File: config.mk
export PLATFORM = ihp-sg13g2
export DESIGN_NAME = avmm_slave_apb_master
export DESIGN_NICKNAME = d
export VERILOG_FILES = /design/src/rtl/avmm_apb_pkg.sv /design/src/rtl/avmm_slave_apb_master.sv
export SDC_FILE = /design/constraint.sdc
export NUM_CORES = 1
export LEC_CHECK = 0
export BUFFER_PORTS_ARGS = -buffer_cell sg13g2_buf_2
export CAP_MARGIN = 20
export CORE_ASPECT_RATIO = 0.9
export CORE_MARGIN = 35
export CORE_UTILIZATION = 40
export DETAILED_ROUTE_END_ITERATION = 16
export HOLD_SLACK_MARGIN = 0.15
export PLACE_DENSITY = 0.71
export SLEW_MARGIN = 20
export SYNTH_ARGS = -nofsm -noshare
export SYNTH_HDL_FRONTEND = slang
export SYNTH_SLANG_ARGS = --single-unit
export TNS_END_PERCENT = 50
File: constraint.sdc
create_clock -name clk -period 2.3 [get_ports clk]
set_input_delay 0.23 -clock clk [delete_from_list [all_inputs] [get_ports clk]]
set_output_delay 0.23 -clock clk [all_outputs]
set_load 0.05 [all_outputs]
File: src/rtl/avmm_apb_pkg.sv
// rtl/avmm_apb_pkg.sv - shared types and constants for the AVMM-to-APB bridge
package avmm_apb_pkg;

  typedef enum logic [1:0] {
    IDLE,
    SETUP,
    ACCESS,
    DONE
  } state_t;

  localparam logic [1:0] RESP_OKAY   = 2'b00;
  localparam logic [1:0] RESP_SLVERR = 2'b10;
  localparam logic [1:0] RESP_DECERR = 2'b11;

  localparam logic [31:0] DEFAULT_TIMEOUT_RDATA = 32'hBADADD12;

endpackage

File: src/rtl/avmm_slave_apb_master.sv
// rtl/avmm_slave_apb_master.sv - Avalon-MM slave to APB4 master bridge, one transfer outstanding
module avmm_slave_apb_master
  import avmm_apb_pkg::*;
#(
  parameter int          ADDR_WIDTH     = 32,
  parameter int          DATA_WIDTH     = 32,
  parameter int          TIMEOUT_CYCLES = 250,
  parameter logic [31:0] TIMEOUT_RDATA  = DEFAULT_TIMEOUT_RDATA
) (
  input  logic                  clk,
  input  logic                  rst,
  input  logic [ADDR_WIDTH-1:0] avmm_address,
  input  logic                  avmm_read,
  input  logic                  avmm_write,
  input  logic [DATA_WIDTH-1:0] avmm_writedata,
  input  logic [3:0]            avmm_byteenable,
  output logic                  avmm_waitrequest,
  output logic [DATA_WIDTH-1:0] avmm_readdata,
  output logic                  avmm_readdatavalid,
  output logic                  avmm_writeresponsevalid,
  output logic [1:0]            avmm_response,
  output logic                  psel,
  output logic                  penable,
  output logic [31:0]           paddr,
  output logic                  pwrite,
  output logic [DATA_WIDTH-1:0] pwdata,
  output logic [3:0]            pstrb,
  input  logic                  pready,
  input  logic [DATA_WIDTH-1:0] prdata,
  input  logic                  pslverr
);

  localparam int TW = $clog2(TIMEOUT_CYCLES + 1);
  localparam logic [TW-1:0] TIMER_LAST = TW'(TIMEOUT_CYCLES - 1);

  if (DATA_WIDTH != 32) begin : g_bad_data_width
    $error("avmm_slave_apb_master: DATA_WIDTH must be 32");
  end
  if (ADDR_WIDTH > 32 || ADDR_WIDTH < 1) begin : g_bad_addr_width
    $error("avmm_slave_apb_master: ADDR_WIDTH must be 1..32");
  end
  if (TIMEOUT_CYCLES < 2) begin : g_bad_timeout
    $error("avmm_slave_apb_master: TIMEOUT_CYCLES must be >= 2");
  end

  state_t          state_q, state_d;
  logic [TW-1:0]   timer_q, timer_d;

  logic                  waitrequest_d;
  logic [DATA_WIDTH-1:0] readdata_d;
  logic                  readdatavalid_d;
  logic                  writeresponsevalid_d;
  logic [1:0]            response_d;
  logic                  psel_d;
  logic                  penable_d;
  logic [31:0]           paddr_d;
  logic                  pwrite_d;
  logic [DATA_WIDTH-1:0] pwdata_d;
  logic [3:0]            pstrb_d;

  always_ff @(posedge clk) begin
    if (rst) begin
      state_q                 <= IDLE;
      timer_q                 <= '0;
      avmm_waitrequest        <= 1'b1;
      avmm_readdata           <= '0;
      avmm_readdatavalid      <= 1'b0;
      avmm_writeresponsevalid <= 1'b0;
      avmm_response           <= RESP_OKAY;
      psel                    <= 1'b0;
      penable                 <= 1'b0;
      paddr                   <= '0;
      pwrite                  <= 1'b0;
      pwdata                  <= '0;
      pstrb                   <= '0;
    end else begin
      state_q                 <= state_d;
      timer_q                 <= timer_d;
      avmm_waitrequest        <= waitrequest_d;
      avmm_readdata           <= readdata_d;
      avmm_readdatavalid      <= readdatavalid_d;
      avmm_writeresponsevalid <= writeresponsevalid_d;
      avmm_response           <= response_d;
      psel                    <= psel_d;
      penable                 <= penable_d;
      paddr                   <= paddr_d;
      pwrite                  <= pwrite_d;
      pwdata                  <= pwdata_d;
      pstrb                   <= pstrb_d;
    end
  end

  always_comb begin
    state_d              = state_q;
    timer_d              = '0;
    waitrequest_d        = 1'b1;
    readdata_d           = avmm_readdata;
    readdatavalid_d      = 1'b0;
    writeresponsevalid_d = 1'b0;
    response_d           = avmm_response;
    psel_d               = psel;
    penable_d            = penable;
    paddr_d              = paddr;
    pwrite_d             = pwrite;
    pwdata_d             = pwdata;
    pstrb_d              = pstrb;

    unique case (state_q)
      IDLE: begin
        // A simultaneous read and write is resolved as a write.
        if (avmm_read || avmm_write) begin
          state_d  = SETUP;
          psel_d   = 1'b1;
          paddr_d  = 32'(avmm_address);
          pwrite_d = avmm_write;
          pwdata_d = avmm_writedata;
          pstrb_d  = avmm_write ? avmm_byteenable : 4'h0;
        end
      end

      SETUP: begin
        state_d   = ACCESS;
        penable_d = 1'b1;
      end

      ACCESS: begin
        if (pready) begin
          state_d       = DONE;
          psel_d        = 1'b0;
          penable_d     = 1'b0;
          waitrequest_d = 1'b0;
          response_d    = pslverr ? RESP_SLVERR : RESP_OKAY;
          if (!pwrite) begin
            readdata_d = prdata;
          end
        end else if (timer_q == TIMER_LAST) begin
          state_d       = DONE;
          psel_d        = 1'b0;
          penable_d     = 1'b0;
          waitrequest_d = 1'b0;
          response_d    = RESP_DECERR;
          if (!pwrite) begin
            readdata_d = TIMEOUT_RDATA;
          end
        end else begin
          timer_d = (&timer_q) ? timer_q : timer_q + TW'(1);
        end
      end

      DONE: begin
        state_d              = IDLE;
        readdatavalid_d      = !pwrite;
        writeresponsevalid_d = pwrite;
      end

      default: begin
        state_d = IDLE;
      end
    endcase
  end

endmodule

Word-level counts from Yosys, hierarchy flattened
Cells that the tools add are included.

Add/subtract/negate cells: 1. Equality and inequality tests: 8. Muxes and demuxes: 18. Bitwise gates (word level): 2. Reduce and logical (&&, ||, !) cells: 16.

Operators with widths (number): two-way mux 32 bit (4); two-way mux 2 bit (5); adder 8 x 1 -> 8 bit (second input constant) (1); equality test 8 bit (second input constant) (1); one-hot mux 2 bit (4 select lines) (1); AND reduction 2 bit (4); AND reduction 8 bit (1); inequality test 2 bit (second input constant) (3); nonzero test 2 bit (3); two-way mux 1 bit (5); equality test 2 bit (second input constant) (2); two-way mux 4 bit (1); one-hot mux 1 bit (2 select lines) (2); AND reduction 4 bit (1); OR reduction 2 bit (2); OR reduction 4 bit (1); inequality test 3 bit (second input constant) (1); AND reduction 3 bit (1); equality test 2 x 1 -> 1 bit (second input constant) (1); logical NOT 2 bit (1); NOT 1 bit (2); logical NOT 1 bit (1); logical OR 1 bit (1).

Bits in registers: 118. Bits of input ports: 106. Output and inout bits: 108. Word-level logic and storage cells: 58.

Longest topological paths before layout
Gate-level depths: netlist of run 1.

Depth after elaboration: 4. Gate-level depth with buffers: 7.

Least setup slack after synthesis of run 1
No wires, ideal clock.

Kind: register to register. Start point: register timer_q[6]. End point: register avmm_readdata[10]. Setup time: 0.138 ns. Arrival: 0.976 ns. Data required time: 2.162 ns. Slack: 1.186 ns. Stages on the path, launching flop included: 8. Clock period less this slack: 1.114 ns. Cells stage by stage: dfrbpq_1 -> and4_1 -> nand4_1 -> buf_4 -> a21o_1 -> buf_8 -> buf_16 -> a221oi_1.

Cells in the longest elaborated chain, start to end: 3. Elaborated cells on any way between the ends: 4.

Ends and longest elaborated chain: from (decl) (RTL line avmm_slave_apb_master.sv:47) `logic [TW-1:0] timer_q, timer_d;`; from (signal assigned) (RTL line avmm_slave_apb_master.sv:78) `timer_q <= timer_d;`; equality test 8 bit (*) (RTL line avmm_slave_apb_master.sv:136) `end else if (timer_q == TIMER_LAST) begin`; inequality test 2 bit (no line) or nonzero test 2 bit (tied branches); AND reduction 4 bit (no line) (*); to (signal assigned) (RTL line avmm_slave_apb_master.sv:80) `avmm_readdata <= readdata_d;`; to (decl) (RTL line avmm_slave_apb_master.sv:18) `output logic [DATA_WIDTH-1:0] avmm_readdata,`.

Mark *: on every way between the ends. The rest lies on a longest branch, timed or not. A chain may end at the register's enable or synchronous reset.

Worst setup path in the final report of run 1
Start point: register state_q[0]. End point: register pwdata[31].

Cells in the longest elaborated chain, start to end: 2.

Ends and longest elaborated chain: from (decl) (RTL line avmm_slave_apb_master.sv:46) `state_t state_q, state_d;`; from (signal assigned) (RTL line avmm_slave_apb_master.sv:77) `state_q <= state_d;`; logical NOT 2 bit (RTL line avmm_slave_apb_master.sv:108) `unique case (state_q)`; AND reduction 2 bit (no line); to (signal assigned) (RTL line avmm_slave_apb_master.sv:88) `pwdata <= pwdata_d;`; to (decl) (RTL line avmm_slave_apb_master.sv:26) `output logic [DATA_WIDTH-1:0] pwdata,`.

No other way between the ends.

==> results_dict.tcl, run 1 <==
set metrics [dict create \
    status "complete, but fails checks" \
    violations "fanout limit" \
    rsz0062_at_grt "false" \
    drive_gt1_share_pct 25.3 \
    vias 5272 \
    syn_avg_cell_area_um2 17.6 \
    wl_metal2_um 16100 \
    clock_path_buffers 3 \
    p_leak_uw 0.576 \
    synth_most_common_cell "nand2_1" \
    place_hpwl_um 21600 \
    setup-tns-final_ns 0 \
    fmax_ghz 0.587 \
    grt_use_total_pct 7.73 \
    synth_top_area_share_pct 62.9 \
    synthTopCellsByCount "nand2_1, dfrbpq_1, a21oi_1" \
    drt-initial-drc-count 257 \
    period_needed_ns 1.70 \
    place.gp.congestion 0.602 \
    min_path_type "primary input to flip-flop" \
    tightest_slew_ns 0.338 \
    irDropWorstVdd_uv 13600 \
    netlist_area_mm2 0.00919 \
    die_h_um 214 \
    p_per_area_mw_per_mm2 444 \
    synth.ff_latch_count 118 \
    cts.sinks 118 \
    yosys.area.top_type "dfrbpq_1" \
    grt_max_degree 17 \
    cp.arrival_ns 1.95 \
    post-place-cells 871 \
    grt_pass1_vias 5496 \
    final_cells 1035 \
    cp_num_buf_inv 3 \
    antennaDiodeCount 0 \
    finish.net_count 1133 \
    crit_family "buffers and inverters" \
    highest_layer "Metal4" \
    wl_um 29800 \
    worstSetupEndpointType "flip-flop" \
    cts-resized-gates 0 \
    insertion_delay_ns 0.36 \
    clk_pin_slew_ns 0.02 \
    crit_slowest_cell "dlygate4sd3_1" \
    dieArea_mm2 0.0491 \
    cts_root_buf "buf_8" \
    cts_hold_buf 105 \
    cts_max_level 5 \
    slew-limit-headroom_pct 86.5 \
    path_max_fanout 8 \
    period_share_pct 74.1 \
    max_cap_viol_count 0 \
    crit_type "flip-flop to flip-flop" \
    core_area_mm2 0.0223 \
    wl_metal4_um 729 \
    ys_warn_count 1 \
    post-cts-setup-buffers 0 \
    cp_cell_sequence "nor2_1 -> nor2b_1 -> buf_1 -> buf_1 -> nand2_1 -> a21oi_1 -> dlygate4sd3_1" \
    netlist_instances 523 \
    setup_viol 0 \
    cpPeakStageDelay_ns 0.37 \
    numCtsBuffers 49 \
    detail_route.wl_per_cell_um 28.8 \
    hold_viol_final 0 \
    synth_ff_type "dfrbpq_1" \
    slew_viol_final 0 \
    io_buffers 213 \
    ys_types 23 \
    cp_common_cell "buf_1" \
    grt-ovfl-total 0 \
    io_pins 214 \
    wl_metal3_um 13000 \
    yosysSeqAreaShare_pct 62.9 \
    start_util_pct 41.2 \
    startpoint_type "flip-flop" \
    n_tap_cell 0 \
    drv_fanout 1 \
    fp.dieW_um 230 \
    antenna_left 0 \
    skew_ns 0.00434 \
    cts_tree "built" \
    std_cell_rows 37 \
    drc 0 \
    dr.pass1.iters 4 \
    required_ns 2.54 \
    areaGrowthSynthToFinish_pct 66.6 \
    hold_slack_ns 0.220 \
    antenna_found_initial 0 \
    synth_area_leaders "dfrbpq_1, nand2_1, a21oi_1, a221oi_1, inv_1" \
    fillers 1008 \
    grt_pass1_wl_um 41900 \
    viasPerCell 5.09 \
]
-- worst min-delay path, delay by kind of cell --
kind                   cells  cell delay [ns]
AO/OA/AOI/OAI              1             0.09
buffers and inverters      1             0.06
AND/OR/NAND/NOR            2             0.16
-- final timing paths --
path / slack (ns) / cells past startpoint / end / startpoint
setup / recovery: 0.60 / 7 / pwdata[31] / state_q[0]
hold / removal: 0.22 / 4 / pstrb[0] / avmm_write
setup reg to reg: 0.60 / 7 / pwdata[31] / state_q[0]
hold reg to reg: 0.28 / 2 / penable / penable
-- layout by cell type (no fill, tap or decap) --
cell	count
nand2b_1	2
inv_1	55
a21o_1	1
buf_1	55
o21ai_1	2
a21oi_1	88
buf_2	213
nor2b_1	6
dfrbpq_1	118
buf_16	16
buf_8	33
and2_1	4
a221oi_1	20
nor4_1	2
nand3_1	17
nor2_1	16
and4_1	3
a22oi_1	18
nor3_1	10
nand4_1	2
dlygate4sd3_1	105
nand2_1	131
tiehi	118
-- cell type report --
type | count | area (um2) | area share, %
clock buffers | 49 | 1500 | 9.82
clock inverters | 10 | 54.4 | 0.356
inverters | 45 | 245 | 1.60
multi-input cells | 322 | 2820 | 18.4
flip-flops and latches | 118 | 5780 | 37.8
tie cells | 118 | 856 | 5.59
repair buffers | 373 | 4050 | 26.4
-- state kept, by name, summed over array words and instances (netlist names) --
register and flops:
avmm_readdata 32, paddr 32, pwdata 32, timer_q 8, pstrb 4, avmm_response 2, state_q 2, avmm_readdatavalid 1
avmm_waitrequest 1, avmm_writeresponsevalid 1, penable 1, psel 1, pwrite 1
-- metrics by stage --
stage / util [%] / total power [uW] / cell area, um2 / setup WS, ns
floorplan: - / 3510 / 10000 / 1.19
global placement: 54.0 / 3800 / 12000 / 0.899
detailed placement: 54.0 / 3810 / 12000 / 0.818
CTS: 68.7 / 6810 / 15300 / 0.582
global route: 68.7 / 7020 / 15300 / 0.450
finish: 68.7 / 6800 / 15300 / 0.595
-- routing by layer --
layer   vias up  GRT usage, %
Metal1     2761             -
Metal2     2399          19.4
Metal3      112          12.2
Metal4        0             0
Metal5        -             0
-- report_power, final --
part	switching, uW	total [uW]	internal (uW)
sequential	55.2	3040	2980
clock	819	2890	2070
combinational	564	879	314
total	1440	6800	5360
-- cells by family (layout without fill, tap and decap cells) --
group	after synthesis	count (layout)	share of synthesized area [%]
AOI/OAI and AO/OA	129	129	14.3
and+or+nand+nor	193	193	16.4
buffers and inverters	82	477	6.30
other	1	118	0.0790
DFF	118	118	62.9
Power figures use the tool's default switching activity.
==> run 2: changes to the inputs <==
--- a/config.mk
+++ b/config.mk
@@ -12,7 +12,7 @@
 export CORE_UTILIZATION = 40
 export DETAILED_ROUTE_END_ITERATION = 16
 export HOLD_SLACK_MARGIN = 0.15
-export PLACE_DENSITY = 0.71
+export PLACE_DENSITY = 0.73
 export SLEW_MARGIN = 20
 export SYNTH_ARGS = -nofsm -noshare
 export SYNTH_HDL_FRONTEND = slang
==> constraint.sdc (replaced) <==
create_clock -name clk -period 1.4 [get_ports clk]
set_input_delay 0.14 -clock clk [delete_from_list [all_inputs] [get_ports clk]]
set_output_delay 0.14 -clock clk [all_outputs]
set_load 0.05 [all_outputs]
==> run 2 against run 1 <==
Net effect: the run still ends with fanout limit unresolved; fmax rose by 32%; sequential power rose by 64%; power rose by 65%; hold slack improved by 0.075 ns; critical path depth fell by 2; clock skew rose by 0.0031 ns; sequential share of layout area fell by 0.36 points; via count rose by 3.5%; combinational power rose by 71%.
==> results_dict.tcl, run 2 (same netlist as run 1, synthesis figures left out) <==
set metrics [dict create \
    start_util_pct 41.2 \
    setup_viol 0 \
    post-place-cells 873 \
    crit_type "flip-flop to flip-flop" \
    p_seq_share_pct 44.4 \
    drv_fanout 1 \
    hold_viol_final 0 \
    cp.arrival_ns 1.53 \
    tightest_slew_ns 0.317 \
    setup-tns-final_ns 0 \
    slew_viol_final 0 \
    clockPowerShare_pct 42.2 \
    dpl_cell_area_mm2 0.0121 \
    clk_pin_slew_ns 0.02 \
    rsz0062_at_grt "false" \
    cp_common_cell "nor2_1" \
    grt_pass1_wl_um 42800 \
    irDropWorstVdd_uv 8290 \
    antenna_left 0 \
    std_cell_rows 37 \
    finish.net_count 1139 \
    min_path_type "flip-flop to flip-flop" \
    vias 5456 \
    clock_path_buffers 3 \
    startpoint_type "flip-flop" \
    core_area_mm2 0.0223 \
    die_h_um 214 \
    period_needed_ns 1.29 \
    required_ns 1.64 \
    p_per_area_mw_per_mm2 727 \
    wl_um 30400 \
    p_sw_share_pct 21.2 \
    grt_max_degree 17 \
    final_cells 1041 \
    final_cell_mix "buf_2, nand2_1, dfrbpq_1, tiehi, dlygate4sd3_1" \
    insertion_delay_ns 0.36 \
    numCtsBuffers 49 \
    cpPeakStageDelay_ns 0.40 \
    fp.dieW_um 230 \
    netSwitchingPower_uw 2390 \
    hold_slack_ns 0.295 \
    slew-limit-headroom_pct 87.4 \
    grt_use_total_pct 7.93 \
    fin_area_mm2 0.0155 \
    dieArea_mm2 0.0491 \
    skew_ns 0.00743 \
    areaGrowthSynthToFinish_pct 68.2 \
    cts_tree "built" \
    drive_gt1_share_pct 26.3 \
    place_hpwl_um 21800 \
    drt-initial-drc-count 247 \
    antenna_found_initial 0 \
    antennaDiodeCount 0 \
    crit_family "simple AND/OR/NAND/NOR gates" \
    crit_slowest_cell "dlygate4sd3_1" \
    p_leak_uw 0.569 \
    detail_route.wl_per_cell_um 29.2 \
    cts_root_buf "buf_8" \
    viasPerCell 5.24 \
    io_pins 214 \
    worstSetupEndpointType "flip-flop" \
    internal-power_uw 8860 \
    violations "fanout limit" \
    reg.largest.list "avmm_readdata: 32 flops, paddr: 32 flops, pwdata: 32 flops" \
    cp_num_buf_inv 1 \
    cts.sinks 118 \
    status "complete, but fails checks" \
    cts_max_level 5 \
    p_comb_share_pct 13.4 \
    place.gp.congestion 0.599 \
    period_share_pct 92.4 \
    n_tap_cell 0 \
    max_cap_viol_count 0 \
    cp_cell_sequence "nor2_1 -> nand2b_1 -> a22oi_1 -> dlygate4sd3_1 -> nor2_1" \
    drc 0 \
    io_buffers 213 \
    dr.pass1.iters 4 \
    grt-ovfl-total 0 \
    final_common_cell "buf_2" \
    path_max_fanout 6 \
    grt_pass1_vias 5519 \
    fmax_ghz 0.773 \
    fillers 993 \
]
run 2: changes by cell type in the layout (fill, tap and decap cells not counted):
cell           previous run  this run
dlygate4sd3_1           105       109
a21o_2                    0         1
a21o_1                    1         0
nor2b_2                   0         1
buf_1                    55        47
buf_8                    33        36
buf_2                   213       220
nor2b_1                   6         5
run 2: final cells by class:
type	instances	area, um2	area share [%]
clock buffers	49	1500	9.73
clock inverters	10	54.4	0.352
inverters	45	245	1.58
multi-input cells	322	2830	18.3
flip-flops and latches	118	5780	37.4
tie cells	118	856	5.54
repair buffers	379	4190	27.1
run 2: path summary, 6_finish.rpt:
check	cells past startpoint	from	end	slack [ns]
worst max-delay path	5	state_q[0]	pstrb[2]	0.11
worst min-delay path	2	pwdata[17]	pwdata[17]	0.30
worst min register to register	2	pwdata[17]	pwdata[17]	0.30
worst max register to register	5	state_q[0]	pstrb[2]	0.11
run 2: what timing repair did:
action / in CTS / in global routing
endpoints found under the hold margin: 109 / 0
endpoints found under the setup margin: 0 / 3
setup buffers: 0 / 0
hold buffers: 109 / 0
gates resized for setup: 0 / 2
run 2: metrics by stage:
step / setup slack [ns] / util [%] / power [uW]
final: 0.106 / 69.4 / 11200
after global routing: 0.0154 / 69.4 / 11600
after CTS: 0.112 / 69.3 / 11200
after detailed placement: 0.130 / 54.3 / 6290
after global placement: 0.186 / 54.3 / 6270
after floorplan: 0.286 / - / 5770
run 2: power groups by stage:
stage	combinational, uW	sequential (uW)	clock, uW
global placement	1260	5010	0
finish	1500	4990	4750
CTS	1480	4980	4760
floorplan	374	5400	0
detailed placement	1270	5020	0
global route	1610	5010	4950
run 2: per-layer routing:
metal / wire length, um / track usage, % / vias up
Metal5: 0 / 0 / -
Metal2: 16400 / 20.0 / 2539
Metal3: 13200 / 12.3 / 141
Metal1: - / - / 2776
Metal4: 823 / 0.256 / 0
run 2: tightest hold or removal path, delay by kind of cell, from the launching register on:
| kind | cells | cell delay (ns) |
|---|---|---|
| AO/OA/AOI/OAI | 1 | 0.05 |
| flip-flops | 1 | 0.17 |
| AND/OR/NAND/NOR | 1 | 0.03 |
==> run 3: changes to the inputs <==
--- a/config.mk
+++ b/config.mk
@@ -5,14 +5,14 @@
 export SDC_FILE = /design/constraint.sdc
 export NUM_CORES = 1
 export LEC_CHECK = 0
-export BUFFER_PORTS_ARGS = -buffer_cell sg13g2_buf_2
 export CAP_MARGIN = 20
 export CORE_ASPECT_RATIO = 0.9
 export CORE_MARGIN = 35
 export CORE_UTILIZATION = 40
 export DETAILED_ROUTE_END_ITERATION = 16
+export DONT_BUFFER_PORTS = 1
 export HOLD_SLACK_MARGIN = 0.15
-export PLACE_DENSITY = 0.73
+export PLACE_DENSITY = 0.62
 export SLEW_MARGIN = 20
 export SYNTH_ARGS = -nofsm -noshare
 export SYNTH_HDL_FRONTEND = slang
==> run 3 against run 2 <==
Net effect: the flow still finishes with violations (fanout limit); critical path depth grew 1; routed wire length is 9.5% lower; non-clock buffer count decreased by 222; via count down 16%; sequential cell count did not move; first-iteration DRC count increased by 32%; hold slack worse by 0.12 ns.
==> results_dict.tcl, run 3 (same netlist as run 1, synthesis figures left out) <==
set metrics [dict create \
    io_buffers 0 \
    grt_pass1_vias 4539 \
    startpoint_type "flip-flop" \
    cp_num_buf_inv 2 \
    rsz0062_at_grt "false" \
    grt_max_degree 111 \
    start_util_pct 41.2 \
    status "complete, but fails checks" \
    min_path_type "primary input to flip-flop" \
    clk_pin_slew_ns 0.02 \
    grt-ovfl-total 0 \
    setup-tns-final_ns 0 \
    hold_viol_final 0 \
    antennaDiodeCount 0 \
    die_h_um 214 \
    fin_area_mm2 0.0135 \
    skew_ns 0.00990 \
    p_per_area_mw_per_mm2 810 \
    reg.largest.list "avmm_readdata: 32 flops, paddr: 32 flops, pwdata: 32 flops" \
    fp.dieW_um 230 \
    core_area_mm2 0.0223 \
    setup_ws_ns 0.0689 \
    violations "fanout limit" \
    place.gp.congestion 0.599 \
    cts_max_level 5 \
    cp.arrival_ns 1.58 \
    cts_tree "built" \
    dieArea_mm2 0.0491 \
    cpPeakStageDelay_ns 0.36 \
    numCtsBuffers 49 \
    final_cell_mix "nand2_1, dfrbpq_1, tiehi" \
    path_max_fanout 4 \
    worstSetupEndpointType "flip-flop" \
    insertion_delay_ns 0.37 \
    crit_type "flip-flop to flip-flop" \
    hold_slack_ns 0.172 \
    place_ws_ns 0.142 \
    tightest_slew_ns 0.312 \
    irDropWorstVdd_uv 27900 \
    finish.net_count 917 \
    clock_path_buffers 3 \
    cp_cell_sequence "and4_1 -> and4_1 -> o21ai_1 -> buf_1 -> a21oi_1 -> dlygate4sd3_1" \
    grt_pass1_wl_um 37200 \
    slew-limit-headroom_pct 87.5 \
    vias 4575 \
    wl_um 27500 \
    max_cap_viol_count 0 \
    crit_family "buffers and inverters" \
    grt_use_total_pct 7.01 \
    fmax_ghz 0.751 \
    final_cells 819 \
    slew_viol_final 0 \
    place_hpwl_um 20200 \
    drive_gt1_share_pct 6.11 \
    drv_fanout 2 \
    fillers 1057 \
    antenna_left 0 \
    antenna_found_initial 0 \
    cts_root_buf "buf_8" \
    post-place-cells 645 \
    io_pins 214 \
    dpl_cell_area_mm2 0.0100 \
    cp_common_cell "and4_1" \
    drt-initial-drc-count 325 \
    dr.pass1.iters 4 \
    final_common_cell "nand2_1" \
    required_ns 1.64 \
    cts.sinks 118 \
    detail_route.wl_per_cell_um 33.6 \
    drc 0 \
    areaGrowthSynthToFinish_pct 46.4 \
    n_tap_cell 0 \
    setup_viol 0 \
    viasPerCell 5.59 \
    period_share_pct 95.1 \
    crit_slowest_cell "dlygate4sd3_1" \
    p_leak_uw 0.672 \
    std_cell_rows 37 \
    period_needed_ns 1.33 \
]
[run 3: routing by layer]
metal | share of wire, % | up-vias | wire length, um | track usage, %
Metal1 | - | 2322 | - | -
Metal2 | 53 | 2164 | 14700 | 17.2
Metal3 | 45 | 87 | 12300 | 11.4
Metal4 | 2.1 | 2 | 588 | 0
Metal5 | 0.011 | - | 3 | 0
[run 3: layout make-up]
class	count	area (um2)	area share [%]
clock buffers	49	1500	11.2
clock inverters	10	54.4	0.404
inverters	45	245	1.82
multi-input cells	322	2820	21.0
flip-flops and latches	118	5780	43.0
tie cells	118	856	6.36
repair buffers	157	2190	16.3
[run 3: worst min-delay path, cell delays in order]
cell,delay (ns)
nor2_1,0.06
nor2b_1,0.05
buf_1,0.14
nand2_1,0.07
a21oi_1,0.05
[run 3: final timing paths]
check / from / end / slack, ns / cells after the start
setup reg to reg: timer_q[6] / state_q[0] / 0.07 / 6
hold reg to reg: timer_q[6] / timer_q[6] / 0.34 / 2
setup / recovery: timer_q[6] / state_q[0] / 0.07 / 6
hold / removal: avmm_read / pwdata[5] / 0.17 / 5
[run 3: metrics by stage]
stage               utilization [%]  power (uW)
floorplan                         -        5770
finish                         60.4       10900
detailed placement             44.9        5970
global placement               44.9        5940
CTS                            58.9       10900
global route                   60.4       11200
[run 3: repair_timing]
action / CTS / global route
endpoints found under the hold margin: 118 / 102
hold buffers: 95 / 18
setup buffers: 0 / 2
endpoints found under the setup margin: 0 / 1
resized for setup: 0 / 0
[run 3: report_power, final]
part	total [uW]	switching (uW)	internal [uW]
logic	729	394	335
clock network	4720	1320	3400
registers	5450	553	4900
total	10900	2260	8640
